**src/rtl/wb_pkg.sv**
```systemverilog
// Shared types for the writeback arbiter: packet layout and index widths.
// Latency: n/a (types only).
// Backpressure: n/a (types only).
package wb_pkg;

    localparam int DEPTH     = 64;
    localparam int PHYS_REGS = 128;
    localparam int XLEN      = 32;

    localparam int ROB_IDX_W = $clog2(DEPTH);
    localparam int PRF_IDX_W = $clog2(PHYS_REGS);

    typedef struct packed {
        logic [ROB_IDX_W-1:0] rob_idx;
        logic [PRF_IDX_W-1:0] dest_prf;
        logic                 rd_wen;
        logic [XLEN-1:0]      value;
        logic                 exception;
        logic                 mispred;
    } wb_packet_t;

endpackage

```
**src/rtl/rr_multi_picker.sv**
```systemverilog
// Rotating-priority multi-grant picker: grants up to WB_WIDTH requesters starting at i_rr_ptr.
// Latency: purely combinational.
// Backpressure: none; requesters not granted simply stay ungranted this cycle.
// Ports: i_req/i_rr_ptr in; o_grant (one-hot per FU), o_slot_vld/o_slot_idx (per writeback slot),
//        o_last_idx (last FU granted in scan order), o_any (at least one grant).
module rr_multi_picker #(
    parameter  int NUM_FU   = 6,
    parameter  int WB_WIDTH = 4,
    localparam int PTR_W    = (NUM_FU > 1) ? $clog2(NUM_FU) : 1
) (
    input  logic [NUM_FU-1:0]   i_req,
    input  logic [PTR_W-1:0]    i_rr_ptr,
    output logic [NUM_FU-1:0]   o_grant,
    output logic [WB_WIDTH-1:0] o_slot_vld,
    output logic [PTR_W-1:0]    o_slot_idx [WB_WIDTH],
    output logic [PTR_W-1:0]    o_last_idx,
    output logic                o_any
);

    always_comb begin
        int   idx;
        int   cnt;
        logic req_at;
        o_grant    = '0;
        o_slot_vld = '0;
        for (int s = 0; s < WB_WIDTH; s++) o_slot_idx[s] = '0;
        o_last_idx = i_rr_ptr;
        idx        = 0;
        cnt        = 0;
        req_at     = 1'b0;
        for (int k = 0; k < NUM_FU; k++) begin
            // Explicit wrap so NUM_FU need not be a power of two.
            idx = int'(i_rr_ptr) + k;
            if (idx >= NUM_FU) idx = idx - NUM_FU;
            // Constant-index selects keep the unrolled logic a plain mux.
            req_at = 1'b0;
            for (int f = 0; f < NUM_FU; f++) if (f == idx) req_at = i_req[f];
            if (req_at && (cnt < WB_WIDTH)) begin
                for (int f = 0; f < NUM_FU; f++) if (f == idx) o_grant[f] = 1'b1;
                for (int s = 0; s < WB_WIDTH; s++) begin
                    if (s == cnt) begin
                        o_slot_vld[s] = 1'b1;
                        o_slot_idx[s] = PTR_W'(idx);
                    end
                end
                o_last_idx = PTR_W'(idx);
                cnt        = cnt + 1;
            end
        end
        o_any = |o_grant;
    end

endmodule

```
**src/rtl/wb_arbiter.sv**
```systemverilog
// Writeback arbiter: per-FU hold registers, round-robin grant of up to WB_WIDTH results into ROB/CDB slots.
// Latency: 2 cycles FU handshake -> wb_valid_o (hold register, then registered slot outputs).
// Backpressure: fu_ready_o low only for a loaded hold register that lost arbitration; flush drops everything.
// Ports: clock, reset_n (sync, active-low), flush_i; fu_valid_i/fu_ready_o/fu_pkt_i per FU;
//        wb_valid_o/wb_pkt_o per writeback slot. Define WB_ARB_STATS_EN to add stat_grant_cnt_o
//        and stat_conflict_cnt_o.
module wb_arbiter
    import wb_pkg::*;
#(
    parameter  int NUM_FU   = 6,
    parameter  int WB_WIDTH = 4,
    localparam int PTR_W    = (NUM_FU > 1) ? $clog2(NUM_FU) : 1
) (
    input  logic                clock,
    input  logic                reset_n,
    input  logic                flush_i,
    input  logic [NUM_FU-1:0]   fu_valid_i,
    output logic [NUM_FU-1:0]   fu_ready_o,
    input  wb_packet_t          fu_pkt_i [NUM_FU],
    output logic [WB_WIDTH-1:0] wb_valid_o,
    output wb_packet_t          wb_pkt_o [WB_WIDTH]
`ifdef WB_ARB_STATS_EN
    ,
    output logic [31:0]         stat_grant_cnt_o,
    output logic [31:0]         stat_conflict_cnt_o
`endif
);

    logic [NUM_FU-1:0]   r_hold_valid;
    wb_packet_t          r_hold_pkt [NUM_FU];
    logic [PTR_W-1:0]    r_rr_ptr;
    logic [WB_WIDTH-1:0] r_wb_valid;
    wb_packet_t          r_wb_pkt [WB_WIDTH];

    logic [NUM_FU-1:0]   w_grant;
    logic [WB_WIDTH-1:0] w_slot_vld;
    logic [PTR_W-1:0]    w_slot_idx [WB_WIDTH];
    logic [PTR_W-1:0]    w_last_idx;
    logic                w_any;
    logic [NUM_FU-1:0]   w_fu_ready;
    logic [NUM_FU-1:0]   w_load;
    logic [PTR_W-1:0]    w_rr_next;

    rr_multi_picker #(
        .NUM_FU   (NUM_FU),
        .WB_WIDTH (WB_WIDTH)
    ) u_picker (
        .i_req      (r_hold_valid),
        .i_rr_ptr   (r_rr_ptr),
        .o_grant    (w_grant),
        .o_slot_vld (w_slot_vld),
        .o_slot_idx (w_slot_idx),
        .o_last_idx (w_last_idx),
        .o_any      (w_any)
    );

    // A granted hold empties at this edge, so it can take a new result in the same cycle.
    assign w_fu_ready = ~r_hold_valid | w_grant | {NUM_FU{flush_i}};
    assign w_load     = fu_valid_i & w_fu_ready & {NUM_FU{~flush_i}};
    assign w_rr_next  = (w_last_idx == PTR_W'(NUM_FU - 1)) ? '0 : w_last_idx + 1'b1;

    assign fu_ready_o = w_fu_ready;
    assign wb_valid_o = r_wb_valid;
    assign wb_pkt_o   = r_wb_pkt;

    always_ff @(posedge clock) begin
        if (!reset_n) begin
            r_hold_valid <= '0;
            r_rr_ptr     <= '0;
            r_wb_valid   <= '0;
            for (int s = 0; s < WB_WIDTH; s++) r_wb_pkt[s] <= '0;
        end else if (flush_i) begin
            // Pointer is kept across a flush; only in-flight results are discarded.
            r_hold_valid <= '0;
            r_wb_valid   <= '0;
            for (int s = 0; s < WB_WIDTH; s++) r_wb_pkt[s] <= '0;
        end else begin
            for (int i = 0; i < NUM_FU; i++) begin
                if (w_load[i])       r_hold_valid[i] <= 1'b1;
                else if (w_grant[i]) r_hold_valid[i] <= 1'b0;
            end
            r_wb_valid <= w_slot_vld;
            for (int s = 0; s < WB_WIDTH; s++)
                r_wb_pkt[s] <= w_slot_vld[s] ? r_hold_pkt[w_slot_idx[s]] : '0;
            if (w_any) r_rr_ptr <= w_rr_next;
        end
    end

    // Payload needs no reset: it is only observed while its valid bit is set.
    always_ff @(posedge clock) begin
        for (int i = 0; i < NUM_FU; i++)
            if (w_load[i]) r_hold_pkt[i] <= fu_pkt_i[i];
    end

`ifdef WB_ARB_STATS_EN
    logic [31:0] r_stat_grant;
    logic [31:0] r_stat_conflict;

    always_ff @(posedge clock) begin
        if (!reset_n) begin
            r_stat_grant    <= '0;
            r_stat_conflict <= '0;
        end else if (!flush_i) begin
            r_stat_grant <= r_stat_grant + 32'($countones(w_grant));
            if ($countones(r_hold_valid) > WB_WIDTH) r_stat_conflict <= r_stat_conflict + 32'd1;
        end
    end

    assign stat_grant_cnt_o    = r_stat_grant;
    assign stat_conflict_cnt_o = r_stat_conflict;
`endif

endmodule

```
**config.mk**
```make
export PLATFORM = asap7
export DESIGN_NAME = wb_arbiter
export DESIGN_NICKNAME = d
export VERILOG_FILES = /design/src/rtl/wb_pkg.sv /design/src/rtl/rr_multi_picker.sv /design/src/rtl/wb_arbiter.sv
export SDC_FILE = /design/constraint.sdc
export NUM_CORES = 1
export LEC_CHECK = 0
export BUFFER_PORTS_ARGS = -buffer_cell BUFx2_ASAP7_75t_R
export CORE_MARGIN = 0.5
export CORE_UTILIZATION = 30
export CORNER = TC
export DETAILED_ROUTE_END_ITERATION = 6
export GPL_ROUTABILITY_DRIVEN = 0
export GPL_TIMING_DRIVEN = 1
export PLACE_DENSITY = 0.47
export SLEW_MARGIN = 20
export SYNTH_ARGS = -nofsm -noshare
export SYNTH_HDL_FRONTEND = slang
export SYNTH_SLANG_ARGS = --single-unit
```
**constraint.sdc**
```tcl
# times in ps, capacitances in fF
create_clock -name clock -period 580 [get_ports clock]
set_input_delay 0 -clock clock [delete_from_list [all_inputs] [get_ports clock]]
set_output_delay 0 -clock clock [all_outputs]
set_load 5 [all_outputs]
```
# Word-level counts from Yosys, hierarchy flattened
# Memory sizes are Yosys's and may differ from the RTL's. A register that Yosys moved wholly into a read port is not among the register bits.
# Cells that the tools add are included.
word_totals:
  wordCells: 294
  ff_bits: 13
  output_inout_bits: 202
  n_memories: 1
  in_bits: 297
  ram_bits: 288
memory_table:
  columns: ["name", "words", "width", "rd", "rd_ports_with_merged_regs", "write_ports", "line", "source"]
  rows:
  - ["r_hold_pkt", 6, 48, 4, 4, 6, "wb_arbiter.sv:30", "wb_packet_t r_hold_pkt [NUM_FU];"]
op_classes:
  n_eq_ne: 46
  muxes: 172
  reduce_logical: 29
  bitwise: 11
  n_lt_le_gt_ge: 11
  n_addsub: 16
op_table:
  columns: ["operator", "count"]
  rows:
  - ["$eq 3x32->1 const A", 20]
  - ["$eq 4x32->1 const A", 12]
  - ["$logic_not 32->1", 11]
  - ["$eq 2x32->1 const A", 10]
  - ["$mux 32", 10]
  - ["$ge 32x4->1 const B", 5]
  - ["$sub 32x4->32 const B", 5]
  - ["$lt 32x4->1 const B", 4]
  - ["$mux 1", 118]
  - ["$add 32x2->32 const B", 3]
  - ["$mux 3", 28]
  - ["$mux 12", 5]
  - ["$mux 6", 6]
  - ["$mux 4", 5]
  - ["$and 6x6->6", 2]
  - ["$or 6x6->6", 2]
  - ["$reduce_bool 2->1", 6]
  - ["$reduce_or 3->1", 4]
  - ["$add 3x2->4 const B", 2]
  - ["$add 3x3->4 const B", 2]
  - ["$not 1->1", 6]
  - ["$not 6->6", 1]
  - ["$reduce_or 6->1", 1]
  - ["$logic_and 1x1->1", 5]
  - ["11 further kinds", 12]

# Depth between registers and ports, before layout
# Gate-level depths: netlist of run 1.
logic_depth:
  word_depth: 31
  mapped_depth: 17

# By module
# From an unflattened synthesis of run 1, not the netlist that was laid out.
unflattened:
  cells_unflattened: 3687
  area_unflattened_um2: 423.622
modules_own_cells:
  columns: ["module", "instances", "cells_each", "seq_area_each_um2", "area_each_um2"]
  rows:
  - ["wb_arbiter", 1, 3434, 143.759, 396.532]
  - ["rr_multi_picker", 1, 253, 0.000, 27.090]

# Least setup slack after synthesis of run 1
# Ideal clock, no wire load.
synth_path:
  path_type: "reg2reg"
  from: "register r_rr_ptr[1]"
  to: "register r_wb_pkt, in the netlist wb_pkt_o[86]"
  setup_time_ps: 20.6
  arrival_time_ps: 523.8
  stages_incl_launch_ff: 17
  slack_ps: 35.6
  synth_period_minus_slack_ps: 544.4
  path_cell_list: "DFFHQNx1 BUFx6f INVx2 AND3x2 AOI221x1 AND2x4 XNOR2x1 BUFx3 OA211x2 OA21x2 OA21x2 BUFx3 BUFx4f BUFx4f NAND2x1 AO21x1 AND4x1"
synth_between:
  elab_chain_len: 27
  elab_cells_between_ends: 141
  cone_classes: "add/sub: 15; order compare: 11; eq/ne: 35; mux: 67; bitwise: 1; reduce/logical: 12"
synth_rtl:
  columns: ["element", "line", "source"]
  rows:
  - ["start: declaration", "wb_arbiter.sv:31", "logic [PTR_W-1:0] r_rr_ptr;"]
  - ["start signal: assignment", "wb_arbiter.sv:85", "if (w_any) r_rr_ptr <= w_rr_next;"]
  - ["parallel branches: the longest is 27 deep, another holds $sub 32x4->32", null, null]
  - ["end signal: indexed assignment", "wb_arbiter.sv:84", "r_wb_pkt[s] <= w_slot_vld[s] ? r_hold_pkt[w_slot_idx[s]] : '0;"]
  - ["end: declaration", "wb_arbiter.sv:33", "wb_packet_t r_wb_pkt [WB_WIDTH];"]
# Several ways; the timed one is not identified.
# A chain may end at the register's enable or synchronous reset.

# Worst setup path after layout of run 1
layout_path:
  from: "register r_rr_ptr[2]"
  to: "register r_wb_pkt, in the netlist wb_pkt_o[30]"
# Same word-level chain as after synthesis.

==> impl_metrics.prom, run 1 <==
# TYPE chip_impl_metric gauge
chip_impl_info{name="run_status",value="complete, but fails checks"} 1
chip_impl_info{name="violations",value="setup timing"} 1
chip_impl_info{name="cts-root-buf",value="BUFx8_ASAP7_75t_R"} 1
chip_impl_metric{name="fp.dieArea",unit="mm^2"} 0.00152
chip_impl_info{name="slowest_stage_cell_crit_path",value="DFFHQNx2_ASAP7_75t_R"} 1
chip_impl_metric{name="worstMarginPinSlew",unit="ps"} 161
chip_impl_metric{name="stdcell_area",unit="um^2"} 643
chip_impl_metric{name="synth.distinct_cells",unit=""} 49
chip_impl_metric{name="num-fill-cells",unit=""} 7269
chip_impl_metric{name="insertion_delay",unit="ps"} 112
chip_impl_metric{name="portion_of_synthesized_cell_area_occupied_by_the_leading_cell_type",unit="%"} 33.2
chip_impl_metric{name="antenna_cells_inserted",unit=""} 0
chip_impl_metric{name="post-route-drc-count",unit=""} 0
chip_impl_metric{name="leakage_power",unit="nW"} 629
chip_impl_metric{name="syn-instance-count",unit=""} 3652
chip_impl_metric{name="post-route-util",unit="%"} 44.8
chip_impl_metric{name="synth_simple_gate_area_share",unit="%"} 26.7
chip_impl_metric{name="path_max_fanout",unit=""} 50
chip_impl_metric{name="num_io_pins",unit=""} 499
chip_impl_info{name="critPathCaptureType",value="register"} 1
chip_impl_metric{name="critical_path_required",unit="ps"} 663
chip_impl_metric{name="grt_pass1_vias",unit=""} 36800
chip_impl_metric{name="m3_wirelength",unit="um"} 8860
chip_impl_metric{name="critPathMaxStageDelay",unit="ps"} 77
chip_impl_metric{name="grt_max_degree",unit=""} 59
chip_impl_metric{name="ir_drop",unit="mV"} 5.81
chip_impl_info{name="hold_path.class",value="in2reg"} 1
chip_impl_metric{name="initial_utilization",unit="%"} 30.2
chip_impl_info{name="synth_largest_area_cell",value="DFFHQNx1_ASAP7_75t_R"} 1
chip_impl_metric{name="h-tree-depth",unit=""} 1
chip_impl_metric{name="synth_compound_area_share",unit="%"} 31.1
chip_impl_metric{name="slew_viol_final",unit=""} 0
chip_impl_metric{name="placement.cell_area",unit="um^2"} 487
chip_impl_info{name="synth_commonest_cells",value="532 x NAND2x1_ASAP7_75t_R, 493 x DFFHQNx1_ASAP7_75t_R, 466 x AO21x1_ASAP7_75t_R"} 1
chip_impl_info{name="topRoutingLayerUsed",value="M7"} 1
chip_impl_info{name="combinational_family_with_the_most_area_after_synthesis",value="compound AO/OA/AOI/OAI gates"} 1
chip_impl_metric{name="synth-async-reset-ratio",unit="%"} 0
chip_impl_metric{name="route.m4.wl",unit="um"} 1310
chip_impl_metric{name="maxCapViolations",unit=""} 0
chip_impl_metric{name="mappedNetlistNets",unit=""} 3949
chip_impl_metric{name="numCtsBuffers",unit=""} 30
chip_impl_metric{name="clk_pin_slew_worst_paths",unit="ps"} 18
chip_impl_metric{name="areaGrowthSynthToFinish",unit="%"} 48.5
chip_impl_metric{name="design.core.area",unit="mm^2"} 0.00143
chip_impl_info{name="path_class",value="reg2reg"} 1
chip_impl_metric{name="global_route_wire_length_before_repair",unit="um"} 23500
chip_impl_metric{name="arrival",unit="ps"} 671
chip_impl_metric{name="post_drt_wl_per_cell",unit="um"} 2.83
chip_impl_metric{name="final_hold_viols",unit=""} 0
chip_impl_metric{name="row_count",unit=""} 140
chip_impl_metric{name="post-dp-hpwl",unit="um"} 12200
chip_impl_info{name="yosys.cell_count.top_type",value="NAND2x1_ASAP7_75t_R"} 1
chip_impl_metric{name="synth_sequential_area_ratio",unit="%"} 33.2
chip_impl_metric{name="post_drt_via_cell_ratio",unit=""} 7.10
chip_impl_metric{name="cts_num_sinks",unit=""} 493
chip_impl_metric{name="finalWorstPathRequiredPeriod",unit="ps"} 588
chip_impl_metric{name="final_clock_skew",unit="ps"} 11.5
chip_impl_info{name="chain_of_cells_forming_the_critical_path",value="XNOR2x1, OA211x2, AOI221x1, BUFx3, AOI22x1, BUFx6f, OA211x2, AO221x2, AO21x2, BUFx12f, OA21x2, OR4x1, OA21x2, AOI211x1"} 1
chip_impl_metric{name="relSlewSlack",unit="%"} 49.8
chip_impl_info{name="rsz0062_at_grt",value="yes"} 1
chip_impl_metric{name="placement.setup.worst_slack",unit="ps"} -17.1
chip_impl_metric{name="post-route-worst-setup-slack",unit="ps"} -7.83
chip_impl_info{name="postSynth.topFlopCell",value="DFFHQNx1_ASAP7_75t_R"} 1
chip_impl_metric{name="yosys.area_share.xor_xnor",unit="%"} 0.266
chip_impl_metric{name="final_nets",unit=""} 6292
chip_impl_info{name="synth.top_cells.by_area",value="DFFHQNx1_ASAP7_75t_R 33%, NAND2x1_ASAP7_75t_R 11%, AO21x1_ASAP7_75t_R 9.4%"} 1
chip_impl_metric{name="antenna_violating_nets_post_route",unit=""} 0
chip_impl_metric{name="die_y",unit="um"} 39.0
chip_impl_metric{name="max-clock-path-buffers",unit=""} 3
chip_impl_metric{name="p_per_area",unit="mW/mm^2"} 9670
chip_impl_metric{name="groute.usage.overall",unit="%"} 12.7
chip_impl_metric{name="drt_pass1_iterations",unit=""} 6
chip_impl_metric{name="fmax",unit="MHz"} 1700
chip_impl_metric{name="worst-r2r-setup-slack",unit="ps"} -8
chip_impl_metric{name="drive_gt1_share",unit="%"} 58.2
chip_impl_metric{name="timing.final.crit_share",unit="%"} 101
chip_impl_metric{name="drt-total-wl",unit="um"} 18000
chip_impl_metric{name="chipWidth",unit="um"} 39.0
chip_impl_metric{name="syn-mean-instance-area",unit="um^2"} 0.119
chip_impl_metric{name="post_synth_fa_ha_maj_area_fraction",unit="%"} 0.0909
chip_impl_metric{name="port-buffer-count",unit=""} 498
chip_impl_metric{name="dr_total_vias",unit=""} 45200
chip_impl_metric{name="finalSetupViolations",unit=""} 24
chip_impl_metric{name="ys_ff_latch",unit=""} 493
chip_impl_metric{name="synth.yosys.warnings",unit=""} 3
chip_impl_info{name="timing.critical_path.from_type",value="register"} 1
chip_impl_info{name="cts_tree",value="built"} 1
chip_impl_metric{name="drt_iter0_drc",unit=""} 856
chip_impl_metric{name="globalRouteOverflowTotal",unit=""} 0
chip_impl_metric{name="post_synth_instance_area",unit="um^2"} 433
chip_impl_metric{name="m2_length",unit="um"} 7370
## state kept, by name, indices dropped and copies added, names as in the netlist
| register | cells |
|---|---|
| r_rr_ptr | 3 |
| wb_valid_o | 4 |
| r_hold_valid | 6 |
| wb_pkt_o | 192 |
| r_hold_pkt | 288 |
## kinds of logic (layout without fill, tap and decap cells)
| logic type | count (synthesis) | after routing |
|---|---|---|
| simple gates | 1299 | 1299 |
| compound gates | 1247 | 1249 |
| buf+inv | 603 | 2967 |
| flops | 493 | 493 |
| xor+xnor | 7 | 7 |
| fa+ha+maj | 3 | 3 |
## cell type report
type | instances | area, um^2 | area share, %
flip-flops and latches | 493 | 144 | 22.3
clock buffers | 43 | 12.0 | 1.86
repair buffers | 2630 | 208 | 32.4
inverters | 282 | 12.4 | 1.93
multi-input cells | 2558 | 254 | 39.5
clock inverters | 12 | 2.45 | 0.381
well taps | 351 | 10.2 | 1.59
## final timing paths
| path | start | to | cells after the start |
|---|---|---|---|
| min | fu_valid_i[5] | r_hold_valid[5] | 7 |
| max reg2reg | r_rr_ptr[2] | wb_pkt_o[30] | 14 |
| min reg2reg | r_hold_pkt[2][34] | r_hold_pkt[2][34] | 2 |
| max | r_rr_ptr[2] | wb_pkt_o[30] | 14 |
## critical path: cells and delay by family, from the launching register on
kind	cells	cell delay [ps]
flops	1	77
xor+xnor	1	35
simple gates	1	38
buf+inv	3	80
compound gates	9	289
## layer usage
layer,vias to the layer above,GRT usage (%)
M3,2639,25.9
M2,25000,31.5
M7,-,0
M5,4,1.84
M6,2,0
M1,17200,-
M4,438,2.36
## power breakdown
group | leakage, nW | switching (W) | internal (W)
Combinational | 497 | 0.00196 | 0.00179
Sequential | 111 | 0.000271 | 0.00134
Clock | 20.6 | 0.000411 | 0.000451
## through the flow
step	hold slack (ps)	setup TNS (ps)	total power, W	cells
after floorplan	1.85	0	0.00423	3652
after global placement	25.0	-63.3	0.00504	4449
after detailed placement	25.1	-229	0.00504	4449
after CTS	-66.1	-1.06	0.00602	5421
after global routing	0.546	-372	0.00640	6369
final	6.68	-45.4	0.00622	6369
## placed cells by master, fill, tap and decap left out, types with 5 or more instances in the layout
master	n
AND2x2_ASAP7_75t_R	276
BUFx4f_ASAP7_75t_R	13
BUFx16f_ASAP7_75t_R	28
OAI21x1_ASAP7_75t_R	134
AOI211x1_ASAP7_75t_R	52
OR3x1_ASAP7_75t_R	90
OA31x2_ASAP7_75t_R	18
AO21x2_ASAP7_75t_R	7
OA33x2_ASAP7_75t_R	18
BUFx24_ASAP7_75t_R	7
AO221x1_ASAP7_75t_R	9
NAND2x2_ASAP7_75t_R	13
OA21x2_ASAP7_75t_R	268
OA211x2_ASAP7_75t_R	164
BUFx3_ASAP7_75t_R	176
NAND2x1_ASAP7_75t_R	520
OR4x1_ASAP7_75t_R	41
DFFHQNx1_ASAP7_75t_R	492
BUFx10_ASAP7_75t_R	7
AO21x1_ASAP7_75t_R	460
INVx1_ASAP7_75t_R	279
AND3x1_ASAP7_75t_R	92
AND2x4_ASAP7_75t_R	5
NOR2x1_ASAP7_75t_R	184
AND4x1_ASAP7_75t_R	46
AOI22x1_ASAP7_75t_R	6
BUFx2_ASAP7_75t_R	2302
AOI21x1_ASAP7_75t_R	35
BUFx6f_ASAP7_75t_R	117
BUFx12f_ASAP7_75t_R	15
AO32x1_ASAP7_75t_R	56
OR2x2_ASAP7_75t_R	10
## repair_timing
item	in CTS	in global routing
endpoints found under the setup margin	58	261
setup buffers	11	40
resized for setup	5	87
pin swaps	9	41
endpoints found under the hold margin	322	230
hold buffers	905	901
gates cloned	1	9
No activity file was read; power rests on OpenSTA's default activity.
==> run 2: changes to the inputs <==
PLACE_DENSITY = 0.49   (was 0.47)
clock period = 470 ps   (was 580 ps; I/O delays follow)
==> impl_metrics.prom, run 2 (same netlist as run 1, synthesis figures left out) <==
# TYPE chip_impl_metric gauge
chip_impl_info{name="run_status",value="complete, but fails checks"} 1
chip_impl_info{name="violations",value="setup timing"} 1
chip_impl_metric{name="grt_max_degree",unit=""} 41
chip_impl_metric{name="post_drt_wl_per_cell",unit="um"} 2.98
chip_impl_metric{name="design.core.area",unit="mm^2"} 0.00143
chip_impl_metric{name="grt_pass1_vias",unit=""} 38700
chip_impl_metric{name="path_max_fanout",unit=""} 29
chip_impl_metric{name="final_clock_skew",unit="ps"} 14.2
chip_impl_metric{name="power_switching_share",unit="%"} 41.8
chip_impl_metric{name="critical_path_required",unit="ps"} 558
chip_impl_metric{name="combPwrFrac",unit="%"} 64.3
chip_impl_metric{name="fmax",unit="MHz"} 1730
chip_impl_metric{name="drt-total-wl",unit="um"} 19800
chip_impl_metric{name="number_of_flip_flops_in_the_largest_register",unit=""} 288
chip_impl_metric{name="chipWidth",unit="um"} 39.0
chip_impl_metric{name="numCtsBuffers",unit=""} 31
chip_impl_info{name="hold_path.class",value="in2reg"} 1
chip_impl_metric{name="insertion_delay",unit="ps"} 111
chip_impl_info{name="timing.critical_path.from_type",value="register"} 1
chip_impl_info{name="layout.cells.most_common",value="BUFx2_ASAP7_75t_R"} 1
chip_impl_metric{name="slew_viol_final",unit=""} 0
chip_impl_metric{name="arrival",unit="ps"} 666
chip_impl_metric{name="worstMarginPinSlew",unit="ps"} 101
chip_impl_metric{name="initial_utilization",unit="%"} 30.2
chip_impl_info{name="critPathCaptureType",value="register"} 1
chip_impl_info{name="cts_tree",value="built"} 1
chip_impl_metric{name="relSlewSlack",unit="%"} 68.4
chip_impl_metric{name="hold_path_depth",unit=""} 7
chip_impl_metric{name="drt_iter0_drc",unit=""} 809
chip_impl_metric{name="port-buffer-count",unit=""} 498
chip_impl_metric{name="clk_pin_slew_worst_paths",unit="ps"} 17
chip_impl_metric{name="drive_gt1_share",unit="%"} 62.7
chip_impl_metric{name="ir_drop",unit="mV"} 6.78
chip_impl_metric{name="fp.dieArea",unit="mm^2"} 0.00152
chip_impl_metric{name="post-route-drc-count",unit=""} 0
chip_impl_info{name="register_with_the_most_flip_flops",value="r_hold_pkt"} 1
chip_impl_metric{name="gr-usage-m3",unit="%"} 27.2
chip_impl_metric{name="antenna_violating_nets_post_route",unit=""} 0
chip_impl_info{name="rsz0062_at_grt",value="yes"} 1
chip_impl_info{name="cts-root-buf",value="BUFx8_ASAP7_75t_R"} 1
chip_impl_metric{name="groute.usage.overall",unit="%"} 13.7
chip_impl_metric{name="power_share_of_the_clock_group",unit="%"} 12.3
chip_impl_metric{name="final-seq-area",unit="um^2"} 144
chip_impl_metric{name="switchingPower",unit="W"} 0.00360
chip_impl_info{name="r2r_end",value="wb_pkt_o[0]"} 1
chip_impl_metric{name="p_per_area",unit="mW/mm^2"} 12400
chip_impl_metric{name="fin_tns_setup",unit="ps"} -38479
chip_impl_metric{name="globalRouteOverflowTotal",unit=""} 0
chip_impl_info{name="hold_start",value="fu_pkt_i[74]"} 1
chip_impl_info{name="path_class",value="reg2reg"} 1
chip_impl_metric{name="proportion_of_power_drawn_by_flip_flops_and_latches",unit="%"} 23.4
chip_impl_info{name="min_delay_worst_endpoint",value="r_hold_pkt[4][26]"} 1
chip_impl_metric{name="post-route-util",unit="%"} 48.5
chip_impl_metric{name="die_y",unit="um"} 39.0
chip_impl_metric{name="final_hold_viols",unit=""} 0
chip_impl_metric{name="leakage_power",unit="nW"} 735
chip_impl_metric{name="areaGrowthSynthToFinish",unit="%"} 60.7
chip_impl_metric{name="maxCapViolations",unit=""} 0
chip_impl_metric{name="dr_total_vias",unit=""} 47900
chip_impl_metric{name="post_drt_via_cell_ratio",unit=""} 7.22
chip_impl_metric{name="post-route-worst-setup-slack",unit="ps"} -109
chip_impl_info{name="grt-busiest-layer",value="M2"} 1
chip_impl_metric{name="area_occupied_by_multi_input_gates",unit="um^2"} 264
chip_impl_metric{name="post-dp-hpwl",unit="um"} 12700
chip_impl_metric{name="cts_num_sinks",unit=""} 493
chip_impl_metric{name="worst-r2r-cell-count",unit=""} 17
chip_impl_metric{name="final_nets",unit=""} 6554
chip_impl_metric{name="drt_pass1_iterations",unit=""} 4
chip_impl_metric{name="max-clock-path-buffers",unit=""} 3
chip_impl_metric{name="h-tree-depth",unit=""} 1
chip_impl_metric{name="worst-r2r-setup-slack",unit="ps"} -109
chip_impl_info{name="crit-reg2reg-launch",value="r_rr_ptr[2]"} 1
chip_impl_metric{name="grt_use_m2",unit="%"} 33.4
chip_impl_metric{name="grt.m4_usage",unit="%"} 4.31
chip_impl_metric{name="timing.final.crit_share",unit="%"} 123
chip_impl_metric{name="num_io_pins",unit=""} 499
chip_impl_metric{name="num-fill-cells",unit=""} 7113
chip_impl_metric{name="antenna_cells_inserted",unit=""} 0
chip_impl_info{name="layout_common_cells",value="2268 x BUFx2_ASAP7_75t_R, 493 x DFFHQNx1_ASAP7_75t_R, 459 x AO21x1_ASAP7_75t_R"} 1
chip_impl_metric{name="row_count",unit=""} 140
chip_impl_metric{name="cell_internal_pwr",unit="W"} 0.00501
chip_impl_metric{name="finalWorstPathRequiredPeriod",unit="ps"} 579
chip_impl_metric{name="finalSetupViolations",unit=""} 492
chip_impl_metric{name="global_route_wire_length_before_repair",unit="um"} 25100
run 2: cell types whose count changed in the layout (fill, tap and decap cells not counted), moves of 9 or more:
cell	before	now
BUFx3_ASAP7_75t_R	176	290
NAND2x1_ASAP7_75t_R	520	427
NAND2x2_ASAP7_75t_R	13	106
BUFx12f_ASAP7_75t_R	15	107
NOR2x1_ASAP7_75t_R	184	113
NOR2x2_ASAP7_75t_R	1	72
BUFx6f_ASAP7_75t_R	117	175
BUFx2_ASAP7_75t_R	2302	2268
BUFx4f_ASAP7_75t_R	13	42
AND2x2_ASAP7_75t_R	276	267
run 2: worst max-delay path by stage:
stage,depth (start not counted),to,start,slack (ps)
after floorplan,14,wb_pkt_o[145],r_rr_ptr[2],-67
after global placement,15,wb_pkt_o[75],r_rr_ptr[2],-93
after detailed placement,14,r_hold_pkt[4][29],r_rr_ptr[2],-95
after CTS,13,wb_pkt_o[7],r_rr_ptr[2],-95
after global routing,16,wb_pkt_o[47],r_rr_ptr[2],-117
final,17,wb_pkt_o[0],r_rr_ptr[2],-109
run 2: repair_timing:
action,in CTS,in global routing
hold buffers,957,814
pin swaps,37,74
gates resized for setup,331,160
gates cloned,41,34
setup buffers,55,61
endpoints found under the hold margin,304,204
setup endpoints to repair,492,492
run 2: metrics by stage:
stage	hold slack, ps	area, um^2	power (W)	instances	setup WS [ps]
final	9.49	696	0.00861	6632	-109
after global routing	-0.0503	696	0.00882	6632	-117
after CTS	-64.8	620	0.00811	5731	-94.8
after detailed placement	24.3	508	0.00657	4621	-95.2
after global placement	24.1	508	0.00656	4621	-92.6
after floorplan	1.85	447	0.00540	3652	-66.7
run 2: per-layer routing:
metal	wire, um	vias up
M1	-	17700
M3	9400	3352
M6	13	0
M2	7740	26400
M4	2170	468
M7	0	-
M5	439	6
run 2: cell type report:
cell class	instances	area share, %
clock buffer	41	1.63
clock inverter	16	0.410
inverter	282	1.78
multi-input combinational	2556	38.0
sequential	493	20.7
tap	351	1.47
timing repair buffer	2893	36.1
run 2: worst max-delay path, cell delays in order (launching register included):
cell	delay, ps
DFFHQNx1_ASAP7_75t_R	68
BUFx3_ASAP7_75t_R	32
XOR2x2_ASAP7_75t_R	32
OR2x2_ASAP7_75t_R	25
AO21x2_ASAP7_75t_R	32
NAND3x2_ASAP7_75t_R	21
BUFx6f_ASAP7_75t_R	23
BUFx3_ASAP7_75t_R	18
BUFx3_ASAP7_75t_R	17
AND3x1_ASAP7_75t_R	25
AO221x1_ASAP7_75t_R	31
BUFx6f_ASAP7_75t_R	20
AOI21x1_ASAP7_75t_R	23
BUFx6f_ASAP7_75t_R	36
AND3x1_ASAP7_75t_R	34
OR4x1_ASAP7_75t_R	37
OA211x2_ASAP7_75t_R	39
AOI211x1_ASAP7_75t_R	14
run 2: power groups by stage:
stage	combinational (W)	clock, W	sequential, W
final	0.00554	0.00106	0.00201
after global routing	0.00570	0.00110	0.00202
after global placement	0.00453	0	0.00203
after detailed placement	0.00454	0	0.00203
after floorplan	0.00348	0	0.00192
after CTS	0.00505	0.00106	0.00200
==> run 3: changes to the inputs <==
CORE_MARGIN = 1   (was 0.5)
CTS_BUF_LIST = BUFx8_ASAP7_75t_R   (was not set)
==> impl_metrics.prom, run 3 (same netlist as run 1, synthesis figures left out) <==
# TYPE chip_impl_metric gauge
chip_impl_info{name="run_status",value="complete, but fails checks"} 1
chip_impl_info{name="violations",value="setup timing"} 1
chip_impl_metric{name="antenna_cells_inserted",unit=""} 0
chip_impl_metric{name="post-route-drc-count",unit=""} 0
chip_impl_metric{name="drt_pass1_iterations",unit=""} 4
chip_impl_metric{name="clk_pin_slew_worst_paths",unit="ps"} 17
chip_impl_info{name="path_delay_family",value="compound AO/OA/AOI/OAI gates"} 1
chip_impl_metric{name="placement.cell_area",unit="um^2"} 506
chip_impl_info{name="layout_common_cells",value="2065 x BUFx2_ASAP7_75t_R, 492 x DFFHQNx1_ASAP7_75t_R, 466 x NAND2x1_ASAP7_75t_R"} 1
chip_impl_metric{name="insertion_delay",unit="ps"} 98
chip_impl_metric{name="global_route_wire_length_before_repair",unit="um"} 24600
chip_impl_metric{name="antenna_violating_nets_post_route",unit=""} 0
chip_impl_metric{name="max-clock-path-buffers",unit=""} 3
chip_impl_metric{name="crit_buf_inv",unit=""} 2
chip_impl_metric{name="number_of_flip_flops_in_the_largest_register",unit=""} 288
chip_impl_metric{name="slew_viol_final",unit=""} 0
chip_impl_metric{name="design.core.area",unit="mm^2"} 0.00143
chip_impl_metric{name="post_drt_wl_per_cell",unit="um"} 2.99
chip_impl_info{name="cts_tree",value="built"} 1
chip_impl_metric{name="h-tree-depth",unit=""} 3
chip_impl_metric{name="stdcell_area",unit="um^2"} 653
chip_impl_info{name="cts-root-buf",value="BUFx8_ASAP7_75t_R"} 1
chip_impl_metric{name="worst-r2r-setup-slack",unit="ps"} -99
chip_impl_info{name="chain_of_cells_forming_the_critical_path",value="XNOR2x1, OA211x2, AO221x1, OA21x2, BUFx3, MAJx2, AO22x2, OA211x2, AO221x2, NOR2x2, BUFx6f, OA211x2, OA31x2"} 1
chip_impl_metric{name="grt_max_degree",unit=""} 44
chip_impl_metric{name="final_nets",unit=""} 6261
chip_impl_metric{name="fmax",unit="MHz"} 1760
chip_impl_metric{name="finalWorstPathRequiredPeriod",unit="ps"} 569
chip_impl_metric{name="relSlewSlack",unit="%"} 59.6
chip_impl_metric{name="dr_total_vias",unit=""} 46300
chip_impl_info{name="critPathCaptureType",value="register"} 1
chip_impl_metric{name="worst-r2r-cell-count",unit=""} 13
chip_impl_metric{name="critical_path_required",unit="ps"} 551
chip_impl_info{name="path_class",value="reg2reg"} 1
chip_impl_metric{name="post_drt_via_cell_ratio",unit=""} 7.27
chip_impl_metric{name="die_y",unit="um"} 40.0
chip_impl_metric{name="drt-total-wl",unit="um"} 19100
chip_impl_info{name="timing.critical_path.from_type",value="register"} 1
chip_impl_metric{name="hold_path_depth",unit=""} 7
chip_impl_metric{name="grt_pass1_vias",unit=""} 37800
chip_impl_metric{name="fp.dieArea",unit="mm^2"} 0.00160
chip_impl_metric{name="placement.setup.worst_slack",unit="ps"} -83.6
chip_impl_metric{name="path_max_fanout",unit=""} 14
chip_impl_metric{name="post-route-worst-setup-slack",unit="ps"} -98.8
chip_impl_metric{name="cp_num_cells",unit=""} 13
chip_impl_metric{name="drt_iter0_drc",unit=""} 787
chip_impl_metric{name="cts_num_sinks",unit=""} 493
chip_impl_metric{name="globalRouteOverflowTotal",unit=""} 0
chip_impl_metric{name="num_io_pins",unit=""} 499
chip_impl_metric{name="num-fill-cells",unit=""} 7183
chip_impl_metric{name="port-buffer-count",unit=""} 498
chip_impl_metric{name="worstMarginPinSlew",unit="ps"} 129
chip_impl_metric{name="timing.final.crit_share",unit="%"} 121
chip_impl_metric{name="drive_gt1_share",unit="%"} 58.9
chip_impl_metric{name="critPathMaxStageDelay",unit="ps"} 76
chip_impl_metric{name="final_clock_skew",unit="ps"} 7.08
chip_impl_metric{name="post-dp-hpwl",unit="um"} 13000
chip_impl_info{name="hold_path.class",value="in2reg"} 1
chip_impl_metric{name="arrival",unit="ps"} 650
chip_impl_metric{name="row_count",unit=""} 140
chip_impl_metric{name="ir_drop",unit="mV"} 5.55
chip_impl_metric{name="initial_utilization",unit="%"} 30.2
chip_impl_info{name="rsz0062_at_grt",value="yes"} 1
chip_impl_info{name="slowest_stage_cell_crit_path",value="DFFHQNx2_ASAP7_75t_R"} 1
chip_impl_metric{name="holdWs",unit="ps"} 9.60
chip_impl_info{name="layout.cells.most_common",value="BUFx2_ASAP7_75t_R"} 1
chip_impl_metric{name="final_hold_viols",unit=""} 0
chip_impl_metric{name="finalSetupViolations",unit=""} 492
chip_impl_metric{name="chipWidth",unit="um"} 40.0
chip_impl_metric{name="p_per_area",unit="mW/mm^2"} 12600
chip_impl_metric{name="areaGrowthSynthToFinish",unit="%"} 50.7
chip_impl_metric{name="groute.usage.overall",unit="%"} 12.7
chip_impl_metric{name="numCtsBuffers",unit=""} 68
chip_impl_metric{name="maxCapViolations",unit=""} 0
chip_impl_info{name="timing.critical_path.mode_cell",value="OA211x2_ASAP7_75t_R"} 1
chip_impl_metric{name="leakage_power",unit="nW"} 664
chip_impl_info{name="register_with_the_most_flip_flops",value="r_hold_pkt"} 1
chip_impl_metric{name="report.power.total",unit="W"} 0.00820
[run 3: cell types whose count changed in the layout (fill, tap and decap cells not counted), sizes merged]
cell,change
INV,+31
BUF,-293
CKINVDC,-5
[run 3: worst reg2reg max path, stage by stage (launching register included)]
cell and delay (ps):
DFFHQNx2_ASAP7_75t_R 76, XNOR2x1_ASAP7_75t_R 35, OA211x2_ASAP7_75t_R 42, AO221x1_ASAP7_75t_R 38, OA21x2_ASAP7_75t_R 35, BUFx3_ASAP7_75t_R 27
MAJx2_ASAP7_75t_R 38, AO22x2_ASAP7_75t_R 36, OA211x2_ASAP7_75t_R 37, AO221x2_ASAP7_75t_R 54, NOR2x2_ASAP7_75t_R 34, BUFx6f_ASAP7_75t_R 30
OA211x2_ASAP7_75t_R 43, OA31x2_ASAP7_75t_R 29
[run 3: power breakdown]
group	leakage, nW	switching (W)	internal [W]
logic	532	0.00257	0.00254
clock network	20.8	0.000513	0.000582
registers	111	0.000338	0.00166
total	664	0.00342	0.00478
[run 3: final cells by class]
| type | instances | area, um^2 | area share, % |
|---|---|---|---|
| tap | 351 | 10.2 | 1.57 |
| clock buffer | 78 | 13.6 | 2.09 |
| clock inverter | 42 | 2.45 | 0.375 |
| multi-input combinational | 2556 | 258 | 39.4 |
| sequential | 493 | 144 | 22.0 |
| inverter | 282 | 12.5 | 1.91 |
| timing repair buffer | 2563 | 213 | 32.6 |
[run 3: worst paths after layout]
kind	start	end
setup reg to reg	r_rr_ptr[2]	wb_pkt_o[27]
setup / recovery	r_rr_ptr[2]	wb_pkt_o[27]
hold / removal	fu_pkt_i[188]	r_hold_pkt[2][44]
hold reg to reg	r_hold_pkt[2][7]	r_hold_pkt[2][7]
[run 3: metal layers]
metal	GRT usage (%)	vias to the layer above	wire [um]	share of wire, %
M5	2.82	10	578	3.0
M1	-	17100	-	-
M7	0	-	4	0.021
M2	31.0	25400	7550	40
M6	0	6	0	0
M4	3.56	541	1860	9.8
M3	24.7	3219	9060	48
[run 3: timing repair]
action	in CTS	in global routing
cloned	4	25
setup buffers	11	37
hold buffers	950	620
gates resized for setup	63	116
pin swaps	13	33
hold endpoints to repair	301	206
endpoints found under the setup margin	491	492
[run 3: metrics by stage]
stage               TNS (ps)  util (%)  std cells
floorplan             -20615         -       3652
global placement      -31213      35.3       4598
detailed placement    -32796      35.3       4598
CTS                   -31292      41.5       5683
global route          -41393      45.5       6365
finish                -35362      45.5       6365
